[src/rtl/multdiv_sequencer.sv]
// -----------------------------------------------------------------------------
// multdiv_sequencer
//
// Sequences one multiply or divide on an external multi-cycle mult/div unit and
// owns the architectural HI/LO registers.
//
// An accepted request drives md_ctrl (01 = mult, 10 = div) for N consecutive
// cycles. md_ctrl then drops to 00 for one CAPTURE cycle. On the following edge
// md_hi/md_lo are written into HI/LO and done pulses for one cycle.
// A divide that reports md_divzero leaves HI/LO untouched and raises
// div_zero_exc together with done.
// mthi/mtlo writes (mt_hi/mt_lo) are accepted only while idle, and a
// simultaneous start takes priority over them.
//
// Ports
//   clk            rising-edge clock
//   reset          asynchronous, active-low reset
//   start, op      request (op: 0 = mult, 1 = div), sampled in IDLE
//   rs_val, rt_val operands; rs_val is also the mthi/mtlo source
//   mt_hi, mt_lo   write rs_val to HI / LO while idle
//   md_a, md_b     registered operands to the mult/div unit
//   md_ctrl        00 idle, 01 mult, 10 div
//   md_hi, md_lo   results from the mult/div unit
//   md_divzero     divide-by-zero flag from the mult/div unit
//   busy           operation in flight
//   done           one-cycle completion pulse
//   div_zero_exc   one-cycle divide-by-zero pulse, coincident with done
//   hi_out, lo_out architectural HI / LO
//
// Build option
//   MULTDIV_SEQUENCER_DIVZERO_EARLY_EN : when defined, a divide that sees
//   md_divzero while running is cut short and moves straight to CAPTURE.
// -----------------------------------------------------------------------------
module multdiv_sequencer #(
  parameter int MULT_CYCLES = 32,
  parameter int DIV_CYCLES  = 33
) (
  input  logic        clk,
  input  logic        reset,
  input  logic        start,
  input  logic        op,
  input  logic [31:0] rs_val,
  input  logic [31:0] rt_val,
  input  logic        mt_hi,
  input  logic        mt_lo,
  output logic [31:0] md_a,
  output logic [31:0] md_b,
  output logic [1:0]  md_ctrl,
  input  logic [31:0] md_hi,
  input  logic [31:0] md_lo,
  input  logic        md_divzero,
  output logic        busy,
  output logic        done,
  output logic        div_zero_exc,
  output logic [31:0] hi_out,
  output logic [31:0] lo_out
);

  typedef enum logic [1:0] {
    IDLE    = 2'b00,
    RUN     = 2'b01,
    CAPTURE = 2'b10
  } state_t;

  localparam logic [1:0] CTRL_IDLE = 2'b00;
  localparam logic [1:0] CTRL_MULT = 2'b01;
  localparam logic [1:0] CTRL_DIV  = 2'b10;

  // The counter holds the number of RUN cycles already completed, so the last
  // RUN cycle is the one in which it equals N-1.
  localparam logic [5:0] MULT_LAST = 6'(MULT_CYCLES - 1);
  localparam logic [5:0] DIV_LAST  = 6'(DIV_CYCLES - 1);
  localparam logic [5:0] CNT_MAX   = 6'h3f;

  state_t      state_q, state_d;
  logic [5:0]  cnt_q, cnt_d;
  logic        op_q, op_d;           // 1 = current operation is a divide
  logic        early_q, early_d;     // divide was cut short by md_divzero
  logic [31:0] md_a_q, md_a_d;
  logic [31:0] md_b_q, md_b_d;
  logic [1:0]  md_ctrl_q, md_ctrl_d;
  logic        busy_q, busy_d;
  logic        done_q, done_d;
  logic        exc_q, exc_d;
  logic [31:0] hi_q, hi_d;
  logic [31:0] lo_q, lo_d;

  logic        early_abort;
  logic [5:0]  cnt_last;

`ifdef MULTDIV_SEQUENCER_DIVZERO_EARLY_EN
  assign early_abort = op_q & md_divzero;
`else
  assign early_abort = 1'b0;
`endif

  assign cnt_last = op_q ? DIV_LAST : MULT_LAST;

  always_comb begin
    state_d   = state_q;
    cnt_d     = cnt_q;
    op_d      = op_q;
    early_d   = early_q;
    md_a_d    = md_a_q;
    md_b_d    = md_b_q;
    md_ctrl_d = md_ctrl_q;
    busy_d    = busy_q;
    done_d    = 1'b0;
    exc_d     = 1'b0;
    hi_d      = hi_q;
    lo_d      = lo_q;

    case (state_q)
      IDLE: begin
        if (start) begin
          // start has priority: any mt write in the same cycle is dropped
          md_a_d    = rs_val;
          md_b_d    = rt_val;
          md_ctrl_d = op ? CTRL_DIV : CTRL_MULT;
          op_d      = op;
          early_d   = 1'b0;
          cnt_d     = 6'd0;
          busy_d    = 1'b1;
          state_d   = RUN;
        end else begin
          if (mt_hi) hi_d = rs_val;
          if (mt_lo) lo_d = rs_val;
        end
      end

      RUN: begin
        if (early_abort) begin
          md_ctrl_d = CTRL_IDLE;
          early_d   = 1'b1;
          state_d   = CAPTURE;
        end else if (cnt_q == cnt_last) begin
          md_ctrl_d = CTRL_IDLE;
          state_d   = CAPTURE;
        end else if (cnt_q != CNT_MAX) begin
          cnt_d = cnt_q + 6'd1;
        end
      end

      CAPTURE: begin
        // md_ctrl is already 00 here; results are taken on this edge
        done_d  = 1'b1;
        busy_d  = 1'b0;
        state_d = IDLE;
        if (op_q && (md_divzero || early_q)) begin
          exc_d = 1'b1;
        end else begin
          hi_d = md_hi;
          lo_d = md_lo;
        end
      end

      default: begin
        state_d   = IDLE;
        md_ctrl_d = CTRL_IDLE;
        busy_d    = 1'b0;
      end
    endcase
  end

  always_ff @(posedge clk or negedge reset) begin
    if (!reset) begin
      state_q   <= IDLE;
      cnt_q     <= 6'd0;
      op_q      <= 1'b0;
      early_q   <= 1'b0;
      md_a_q    <= 32'd0;
      md_b_q    <= 32'd0;
      md_ctrl_q <= CTRL_IDLE;
      busy_q    <= 1'b0;
      done_q    <= 1'b0;
      exc_q     <= 1'b0;
      hi_q      <= 32'd0;
      lo_q      <= 32'd0;
    end else begin
      state_q   <= state_d;
      cnt_q     <= cnt_d;
      op_q      <= op_d;
      early_q   <= early_d;
      md_a_q    <= md_a_d;
      md_b_q    <= md_b_d;
      md_ctrl_q <= md_ctrl_d;
      busy_q    <= busy_d;
      done_q    <= done_d;
      exc_q     <= exc_d;
      hi_q      <= hi_d;
      lo_q      <= lo_d;
    end
  end

  assign md_a         = md_a_q;
  assign md_b         = md_b_q;
  assign md_ctrl      = md_ctrl_q;
  assign busy         = busy_q;
  assign done         = done_q;
  assign div_zero_exc = exc_q;
  assign hi_out       = hi_q;
  assign lo_out       = lo_q;

endmodule

[config.mk]
export PLATFORM = asap7
export DESIGN_NAME = multdiv_sequencer
export DESIGN_NICKNAME = d
export VERILOG_FILES = /design/src/rtl/multdiv_sequencer.sv
export SDC_FILE = /design/constraint.sdc
export NUM_CORES = 1
export LEC_CHECK = 0
export BUFFER_PORTS_ARGS = -buffer_cell BUFx2_ASAP7_75t_R
export CAP_MARGIN = 30
export CELL_PAD_IN_SITES_DETAIL_PLACEMENT = 1
export CELL_PAD_IN_SITES_GLOBAL_PLACEMENT = 2
export CORE_UTILIZATION = 35
export CORNER = BC
export DETAILED_ROUTE_END_ITERATION = 7
export HOLD_SLACK_MARGIN = 12.0
export PLACE_DENSITY_LB_ADDON = 0.25
export SLEW_MARGIN = 25
export SYNTH_ARGS = -nofsm -noshare
export SYNTH_HDL_FRONTEND = slang
export SYNTH_SLANG_ARGS = --single-unit
export TNS_END_PERCENT = 100
[constraint.sdc]
# times in ps, capacitances in fF
create_clock -name clk -period 361 [get_ports clk]
set_clock_uncertainty 20 [all_clocks]
set_input_delay 108.3 -clock clk [delete_from_list [all_inputs] [get_ports clk]]
set_output_delay 108.3 -clock clk [all_outputs]
set_load 10 [all_outputs]
# After elaboration in Yosys (flattened, before gate mapping)
# Index checks and enable logic that the tools add are counted.
# totals
reg_bits	142
input_bits	135
out_inout_bits	133
elab_cells	62
# op_classes
add_sub_neg	1
n_eq_ne	12
mux	25
n_bitwise	2
n_reduce_logical	11
# ops
cell	count
32-bit two-way mux	6
32-bit one-hot mux with 2 select lines	2
6-bit two-way mux	4
2-bit inequality test (second input constant)	8
6-bit one-hot mux with 2 select lines	1
4-bit AND reduction	3
2-bit two-way mux	5
6-bit by 1-bit adder with 6-bit output (second input constant)	1
6-bit == test	1
6-bit inequality test (second input constant)	1
2-bit one-hot mux with 3 select lines	1
2-bit AND reduction	3
1-bit two-way mux	4
2-bit one-hot mux with 2 select lines	1
2-bit nonzero test	2
3-bit AND reduction	1
2-bit by 1-bit == test with 1-bit output (second input constant)	1
2-bit == test (second input constant)	1
2-bit zero test	1
1-bit NOT	2
1-bit one-hot mux with 2 select lines	1
1-bit logical AND	1

# Depth between registers and ports, before layout
# Gate-level depths: netlist (run 1).
# depth
depth_word	4
depth_mapped	8
depth_no_buf	5

# Worst setup path after synthesis (run 1)
# OpenSTA, ideal clock, no wires.
# synth_timing
path_type	in2reg
start	input start
end	register hi_q[10], in the netlist hi_out[10]
setup_time_ps	14.7
arrival_ps	210.8
t_required_ps	326.3
slack_ps	115.6
stages	6
path_buffers	1
cell_sequence	INVx1 -> AND3x1 -> OAI21x1 -> BUFx3 -> NAND2x1 -> OA21x2
# synth_between
elab_chain_len	2
# synth_rtl
element	line_no	source
start, declared	40	input logic start,
2-bit inequality test (no line)	n/a	
4-bit AND reduction (no line)	n/a	
end signal, assigned	190	hi_q <= hi_d;
end, declared	85	logic [31:0] hi_q, hi_d;
# No other way between the ends.
# A chain may end at the register's enable or synchronous reset.

# Final worst setup path (run 1)
# layout_timing
start	register md_ctrl_q[0], in the netlist md_ctrl[0]
end	output md_ctrl[0]
# layout_lines
element	line_no	source
start, declared	81	logic [1:0] md_ctrl_q, md_ctrl_d;
start signal, assigned	186	md_ctrl_q <= md_ctrl_d;
end, declared	48	output logic [1:0] md_ctrl,
# No word-level cell between the ends.

==> results.md, run 1 <==
- Status: finished, final reports clean
- Power Total: 4.16 mW
- M3 routed WL: 1.17 mm
- Post-synth top cells: 143 x INVx1, 142 x DFFASRHQNx1, 130 x AO21x1
- Hold Path Cell Cnt: 1
- Root Buffer: BUFx4
- Max Cap Viol: 0
- Pwr/cell area: 31200 nW/µm²
- Fin crit share: 77.1%
- Count leader, synth: INVx1
- Antenna diodes: 0
- Synth area leader: DFFASRHQNx1
- Worst-path maximum fanout: 2
- Die area: 359 µm²
- CTS tree: done
- Fin area: 133 µm²
- DIE HEIGHT: 19.0 µm
- Skew-Pair Late Insertion Delay: 63 ps
- IO Count: 268
- Critical path cell sequence: INVx1 > BUFx2
- Setup Fix Bufs, Post-CTS: 0
- Unrepaired setup endpoints after global routing: false
- Synth Area per Inst: 0.138 µm²
- Clock-pin slew on the worst setup and hold paths: 13 ps
- Hold-fix buffers, CTS: 0
- Area Growth Syn to Fin: 32.4%
- Crit path max-delay family: flip-flops
- Sequential area share after synthesis: 53.5%
- Drt drc: 0
- R2R Setup Slk: 110 ps
- Worst slew margin: 64.3%
- Setup CP Type: flop to output pin
- CP arrival: 150 ps
- WL per Instance: 2.11 µm
- Setup crit start kind: flop
- Hold WS: 21.0 ps
- Hold endpoint: cnt_q[4]$_DFFE_PN0P_
- Final hold viol count: 0
- Hold Path Origin: cnt_q[4]$_DFFE_PN0P_
- Syn Inst Count: 728
- Routed vias/inst: 6.12
- Initial Util: 35.6%
- LEAKAGE: 65.7 nW
- Die width: 19.0 µm
- Post-synthesis async set-or-reset flop share: 100%
- Highest Clock Rate: 3590 MHz
- DRT Wirelength: 2.67 mm
- Iteration-0 DRC Markers: 134
- Placed insts: 1238
- GP Congestion: 0.547
- Main synth FF type: DFFASRHQNx1
- Max IR drop VDD: 7.95 mV
- Clk sinks: 142
- Total global routing overflow: 0
- Nets: 1268
- Final Non-Filler Cells: 1270
- Pre-antenna DRT Iters: 4
- Worst hold path type: flop to flop
- GRT Overall Usage: 9.13%
- DRT M2 WL: 1.03 mm
- #FFs+latches synth: 142
- Placed Area: 128 µm²
- H-tree Lvls: 4
- Share of cells above drive strength 1: 43.2%
- Post-DP HPWL: 2.05 mm
- DR vias: 7777
- Largest cells by area after synthesis: DFFASRHQNx1 54%, AO21x1 11%, AND2x2 8.4%
- Clock buffer depth: 2
- Worst EP required: 233 ps
- First-pass GRT wire length: 4.09 mm
- R2R Path End: lo_out[20]$_DFFE_PN0P_
- M4 wire length: 302 µm
- Max stage delay on crit path: 46 ps
- Post-cts sizing count: 0
- WP depth: 2
- CP startpoint: md_ctrl[0]$_DFFE_PN0P_
- Mapped Area: 101 µm²
- Synth top area share: 53.5%
- Reg2reg path depth: 6
- Synth warn: 1
- CTS Buf Count: 17
- R2R Path Start: state_q[1]$_DFFE_PN0P_
- Vias in the first global route: 7440
- Buffers on Ports: 267
- Fin. max-slew vios: 0
- Crit. End Element: output pin
- Final setup viols: 0
- Synth cell types: 30
- Crit path time final: 278 ps
- Slowest-stage cell, CP: DFFASRHQNx1
- Row Count: 62
- Core region area: 283 µm²
- CP bufs+invs: 2
- Post-route ant nets: 0
- Worst-Margin Slew: 114 ps
- Largest net degree at the start of global routing: 51
- Final TNS setup: 0 ps
[power by group]
part | switching [mW] | internal [mW]
sequential | 0.168 | 1.01
combinational | 1.59 | 0.821
clock | 0.258 | 0.316
[kinds of logic (layout without fill, tap and decap cells)]
| logic type | Yosys count | in the layout | share of synthesized area [%] |
|---|---|---|---|
| AOI/OAI and AO/OA | 214 | 214 | 20.2 |
| and+or+nand+nor | 188 | 188 | 16.6 |
| DFF | 142 | 142 | 53.5 |
| buffers and inverters | 183 | 460 | 9.65 |
| other | 1 | 142 | 0.0435 |
[metrics by stage]
step           worst slack (ps)  util, %
2_1_floorplan               116        -
3_3_place_gp               71.5     45.3
3_5_place_dp               71.5     45.3
4_1_cts                    81.2     47.1
5_1_grt                    76.6     47.1
6_report                   82.7     47.1
[sequential cells by signal (all words and copies together) (netlist names)]
| signal | count |
|---|---|
| div_zero_exc | 1 |
| md_b | 32 |
| cnt_q | 6 |
| busy | 1 |
| lo_out | 32 |
| op_q | 1 |
| md_a | 32 |
| hi_out | 32 |
| done | 1 |
| state_q | 2 |
| md_ctrl | 2 |
[per-layer routing]
metal	up-vias	share of wire (%)	track usage, %
M1	2916	-	-
M2	4210	39	20.1
M3	484	44	16.5
M4	165	11	4.81
M5	2	6.4	3.95
M6	0	0	0
M7	-	0	0
[layout by cell type (no fill, tap or decap), types with 2 or more instances in the layout]
cell type    Yosys  routed
INVx5            0       4
NOR2x1           4       4
BUFx3            8      12
DFFASRHQNx1    142     142
TIEHIx1          1     142
NAND2x1         69      69
OA21x2          70      70
AND2x2          97      97
INVx3            0       5
OAI21x1          6       6
INVx1          143     143
OR5x1            2       2
BUFx10           0      16
AND3x1           4       4
AO21x1         130     130
AO21x2           2       2
BUFx6f           3       6
BUFx2           23     267
AOI21x1          2       2
OR3x1            4       4
INVx4            0       3
OR2x2            2       2
[area by class of cell]
class / count / area (µm²)
clock buffer: 20 / 3.85
clock inverter: 12 / 1.04
fill: 2010 / 150
inverter: 144 / 6.31
multi-input combinational: 402 / 37.0
sequential: 142 / 53.8
tap: 124 / 3.62
tie: 142 / 6.21
timing repair buffer: 284 / 21.3
[worst reg2reg max path: stages (launching register included)]
cell         delay, ps
DFFASRHQNx1         65
INVx1               22
NAND2x2             21
INVx2               14
BUFx3               32
AO21x1              44
OA21x2              17
[worst max path at each step]
| stage | endpoint | slack [ps] |
|---|---|---|
| floorplan | hi_out[10]$_DFFE_PN0P_ | 116 |
| global placement | hi_out[30]$_DFFE_PN0P_ | 71 |
| detailed placement | hi_out[15]$_DFFE_PN0P_ | 72 |
| CTS | md_ctrl[0] | 81 |
| global route | md_ctrl[0] | 77 |
| finish | md_ctrl[0] | 83 |
Note: power is estimated with default switching activity, not from simulation.
==> run 2, diff against run 1 <==
Settings changed: CORE_UTILIZATION 35 to 29.
Clock period 361 ps to 235 ps, I/O delays scaled along.
==> results.md, run 2 (synthesis gave the netlist of run 1 again) <==
- CTS Buf Count: 17
- Total global routing overflow: 0
- DIE HEIGHT: 20.6 µm
- Pwr/cell area: 47100 nW/µm²
- Routed vias/inst: 5.86
- Clock-pin slew on the worst setup and hold paths: 13 ps
- Clock buffer depth: 2
- Unrepaired setup endpoints after global routing: true
- DR vias: 8548
- Worst-path maximum fanout: 2
- CTS tree: done
- LEAKAGE: 84.9 nW
- Die area: 425 µm²
- Worst slew margin: 71.6%
- Buffers on Ports: 267
- First-pass GRT wire length: 4.44 mm
- Highest Clock Rate: 4310 MHz
- Row Count: 68
- Worst EP required: 145 ps
- Fin area: 154 µm²
- WP depth: 2
- GRT Overall Usage: 8.38%
- Placed Area: 130 µm²
- Crit path max-delay family: flip-flops
- IO Count: 268
- Commonest cells after routing, fill and taps aside: 244 x BUFx2, 142 x DFFASRHQNx1, 142 x TIEHIx1
- H-tree Lvls: 4
- Die width: 20.6 µm
- Setup CP Type: flop to output pin
- Pre-antenna DRT Iters: 4
- Post-route ant nets: 0
- Largest net degree at the start of global routing: 43
- Root Buffer: BUFx4
- WL per Instance: 2.01 µm
- Share of cells above drive strength 1: 51.0%
- Max IR drop VDD: 9.09 mV
- Reg2reg path depth: 6
- Drt drc: 0
- Most common cell after layout, fill and taps aside: BUFx2
- Power Total: 7.28 mW
- Final setup viols: 0
- Placed insts: 1254
- Core region area: 341 µm²
- Status: finished, final reports clean
- Worst hold path type: input port to async pin
- Initial Util: 29.5%
- Skew-Pair Late Insertion Delay: 63 ps
- CP arrival: 141 ps
- Max stage delay on crit path: 46 ps
- Area Growth Syn to Fin: 53.6%
- Critical path cell sequence: INVx1 > BUFx6f
- Crit path time final: 232 ps
- Nets: 1444
- Vias in the first global route: 8094
- Final hold viol count: 0
- DRT Wirelength: 2.94 mm
- Antenna diodes: 0
- Fill count: 2320
- Fin. max-slew vios: 0
- Post-DP HPWL: 2.10 mm
- CP bufs+invs: 2
- Worst-Margin Slew: 90.9 ps
- Final Non-Filler Cells: 1458
- Fin crit share: 98.7%
- GP Congestion: 0.561
- Clk sinks: 142
- Iteration-0 DRC Markers: 130
- Crit. End Element: output pin
- Setup crit start kind: flop
- Slowest-stage cell, CP: DFFASRHQNx1
- Max Cap Viol: 0
run 2: final timing paths:
kind	start	end	slack (ps)
min in group clk	md_lo[4]	lo_out[4]$_DFFE_PN0P_	16
worst min register to register	cnt_q[4]$_DFFE_PN0P_	cnt_q[4]$_DFFE_PN0P_	21
max in group asynchronous	reset	state_q[1]$_DFFE_PN0P_	144
worst max register to register	state_q[1]$_DFFE_PN0P_	hi_out[6]$_DFFE_PN0P_	5
worst max-delay path	lo_out[20]$_DFFE_PN0P_	lo_out[20]	3
worst min-delay path	reset	hi_out[3]$_DFFE_PN0P_	15
run 2: area by class of cell:
type                    instances  area, µm²  share of cell area [%]
multi-input cells             402       37.0                    24.0
well taps                     136       3.97                    2.57
inverters                     144       6.36                    4.11
clock buffers                  24       4.77                    3.09
flip-flops and latches        142       53.8                    34.8
clock inverters                 8      0.598                   0.387
tie cells                     142       6.21                    4.02
repair buffers                460       41.8                    27.0
run 2: worst reg2reg max path: cells and delay by family, from the launching register on:
family          cells  stage delay [ps]
compound gates      2               32
buf+inv             2               50
flops               1               43
simple gates        2               70
run 2: power by group:
group          switching (mW)  internal [mW]
Combinational            2.64           1.92
Clock                   0.376          0.580
Sequential              0.219           1.55
run 2: stage by stage:
stage / util, % / setup slack [ps] / setup TNS (ps) / hold WS, ps
finish: 45.3 / 3.08 / 0 / 15.1
global route: 45.3 / -4.19 / -49.6 / 12.1
CTS: 43.1 / -2.84 / -6.42 / 12.0
detailed placement: 38.1 / -1.16 / -5.42 / 20.8
global placement: 38.1 / 0.438 / 0 / 20.6
floorplan: - / 27.4 / 0 / 18.8
run 2: timing repair:
item / 4_1_cts / 5_1_grt
hold buffers: 90 / 21
gates cloned: 0 / 0
hold endpoints to repair: 98 / 21
setup buffers: 30 / 31
resized for setup: 141 / 125
setup endpoints to repair: 101 / 111
pin swaps: 0 / 0
run 2: layer usage:
layer  GRT usage, %  wire length [µm]  up-vias
M6                0                 0        0
M7                0                 0        -
M5             3.70               162        0
M4             3.68               253      173
M1                -                 -     3268
M3             15.1              1300      442
M2             19.1              1220     4665
==> run 3, diff against run 2 <==
Settings changed: BUFFER_PORTS_ARGS -buffer_cell BUFx2_ASAP7_75t_R to not set, CORE_UTILIZATION 29 to 35, DONT_BUFFER_PORTS set to 1.
==> results.md, run 3 (synthesis gave the netlist of run 1 again) <==
- Status: finished, final reports clean
- WL per Instance: 2.31 µm
- IO Count: 268
- Critical path cell sequence: BUFx3 > AND3x1 > BUFx6f > AND2x2 > BUFx2 > AO21x1
- First-pass GRT wire length: 4.28 mm
- CTS tree: done
- Placed insts: 970
- Initial Util: 35.6%
- Fin crit share: 98.0%
- Clock buffer depth: 2
- M4 wire length: 325 µm
- Unrepaired setup endpoints after global routing: false
- Antenna diodes: 0
- Worst EP required: 262 ps
- Clk network pwr share: 15.0%
- Final core occ: 47.0%
- Max stage delay on crit path: 51 ps
- Row Count: 62
- DRT M2 WL: 1.02 mm
- Worst-path maximum fanout: 37
- Post-Place Setup Slack: 19.4 ps
- Most common cell after layout, fill and taps aside: BUFx2
- Slowest-stage cell, CP: DFFASRHQNx1
- Crit path time final: 230 ps
- Share of cells above drive strength 1: 50.9%
- Skew-Pair Late Insertion Delay: 62 ps
- Pre-antenna DRT Iters: 5
- H-tree Lvls: 4
- Setup crit start kind: flop
- Fill count: 1895
- Final setup viols: 0
- DR vias: 7790
- Nets: 1227
- Switching part of the total: 49.6%
- R2R Path Start: state_q[1]$_DFFE_PN0P_
- Multi-input logic area: 37.0 µm²
- Clk sinks: 142
- Power Total: 6.26 mW
- M3 routed WL: 1.34 mm
- GRT Overall Usage: 9.51%
- Root Buffer: BUFx4
- Die area: 359 µm²
- Max Cap Viol: 0
- Worst hold path type: input port to async pin
- Final hold viol count: 0
- Setup CP Type: flop to flop
- Max IR drop VDD: 11.4 mV
- Fin. max-slew vios: 0
- Final TNS setup: 0 ps
- Die width: 19.0 µm
- Core region area: 283 µm²
- Post-route ant nets: 0
- Drt drc: 0
- Iteration-0 DRC Markers: 111
- Highest Clock Rate: 4340 MHz
- Area Growth Syn to Fin: 32.1%
- CTS Buf Count: 17
- Logic pwr share: 54.8%
- LEAKAGE: 67.6 nW
- Pwr/cell area: 47200 nW/µm²
- PnR worst setup slack: 4.69 ps
- R2R Path End: md_a[20]$_DFFE_PN0P_
- Clock-pin slew on the worst setup and hold paths: 13 ps
- Part of the power in registers: 30.2%
- GP Congestion: 0.565
- Largest net degree at the start of global routing: 143
- Routed vias/inst: 6.34
- Buffers on Ports: 0
- Worst-Margin Slew: 167 ps
- CP arrival: 257 ps
- Post-DP HPWL: 1.86 mm
- Pint: 3.15 mW
- Vias in the first global route: 7641
- Total global routing overflow: 0
- DIE HEIGHT: 19.0 µm
- Final Non-Filler Cells: 1229
- Crit. End Element: flop
- DRT Wirelength: 2.85 mm
- R2R Setup Slk: 5 ps
- Worst slew margin: 47.8%
- Reg2reg path depth: 6
- Commonest cells after routing, fill and taps aside: 227 x BUFx2, 142 x DFFASRHQNx1, 142 x TIEHIx1
- NetSw: 3.11 mW
- Register area: 53.8 µm²
[run 3: cell count changes in the layout (fill, tap and decap cells not counted), sizes merged]
cell	before	now
BUF	484	268
INV	152	151
[run 3: repair_timing]
item	in CTS	in global routing
hold buffers	201	24
setup endpoints to repair	71	39
setup buffers	0	0
endpoints found under the hold margin	274	22
[run 3: cell type report]
type,instances,share of cell area (%)
flip-flops and latches,142,40.5
multi-input cells,402,27.9
well taps,124,2.72
tie cells,142,4.67
clock buffers,25,3.53
clock inverters,7,0.439
inverters,144,5.96
repair buffers,243,14.3
[run 3: per-stage QoR]
| step | hold WS, ps | cell area (µm²) |
|---|---|---|
| after floorplan | 18.8 | 107 |
| after global placement | 20.6 | 109 |
| after detailed placement | 21.8 | 109 |
| after CTS | 2.98 | 130 |
| after global routing | 12.0 | 133 |
| final | 12.6 | 133 |
[run 3: power by group through the flow]
| stage | clock network [mW] | logic, mW | registers (mW) |
|---|---|---|---|
| after detailed placement | 0 | 3.22 | 1.83 |
| after global routing | 0.988 | 3.55 | 1.91 |
| after global placement | 0 | 3.20 | 1.82 |
| final | 0.942 | 3.43 | 1.89 |
| after CTS | 0.960 | 3.41 | 1.86 |
| after floorplan | 0 | 3.06 | 1.78 |
[run 3: how the worst max path moves through the flow]
stage,to,from,slack [ps]
6_report,md_a[20]$_DFFE_PN0P_,state_q[1]$_DFFE_PN0P_,5
5_1_grt,md_b[6],md_b[6]$_DFFE_PN0P_,0.008
4_1_cts,md_b[9],md_b[9]$_DFFE_PN0P_,0.009
3_5_place_dp,hi_out[27]$_DFFE_PN0P_,start,19
3_3_place_gp,hi_out[25]$_DFFE_PN0P_,start,19
2_1_floorplan,hi_out[10]$_DFFE_PN0P_,start,27
[run 3: critical path, delay by kind of cell, from the launching register on]
| family | cells | cell delay (ps) |
|---|---|---|
| buf+inv | 3 | 57 |
| simple gates | 2 | 54 |
| compound gates | 1 | 12 |
| flops | 1 | 51 |
[run 3: per-layer routing]
metal,track usage (%),vias up,share of wire [%]
M6,0,0,0
M2,20.0,4231,36
M4,4.63,162,11
M5,3.63,2,5.7
M1,-,2834,-
M7,0,-,0
M3,18.7,561,47
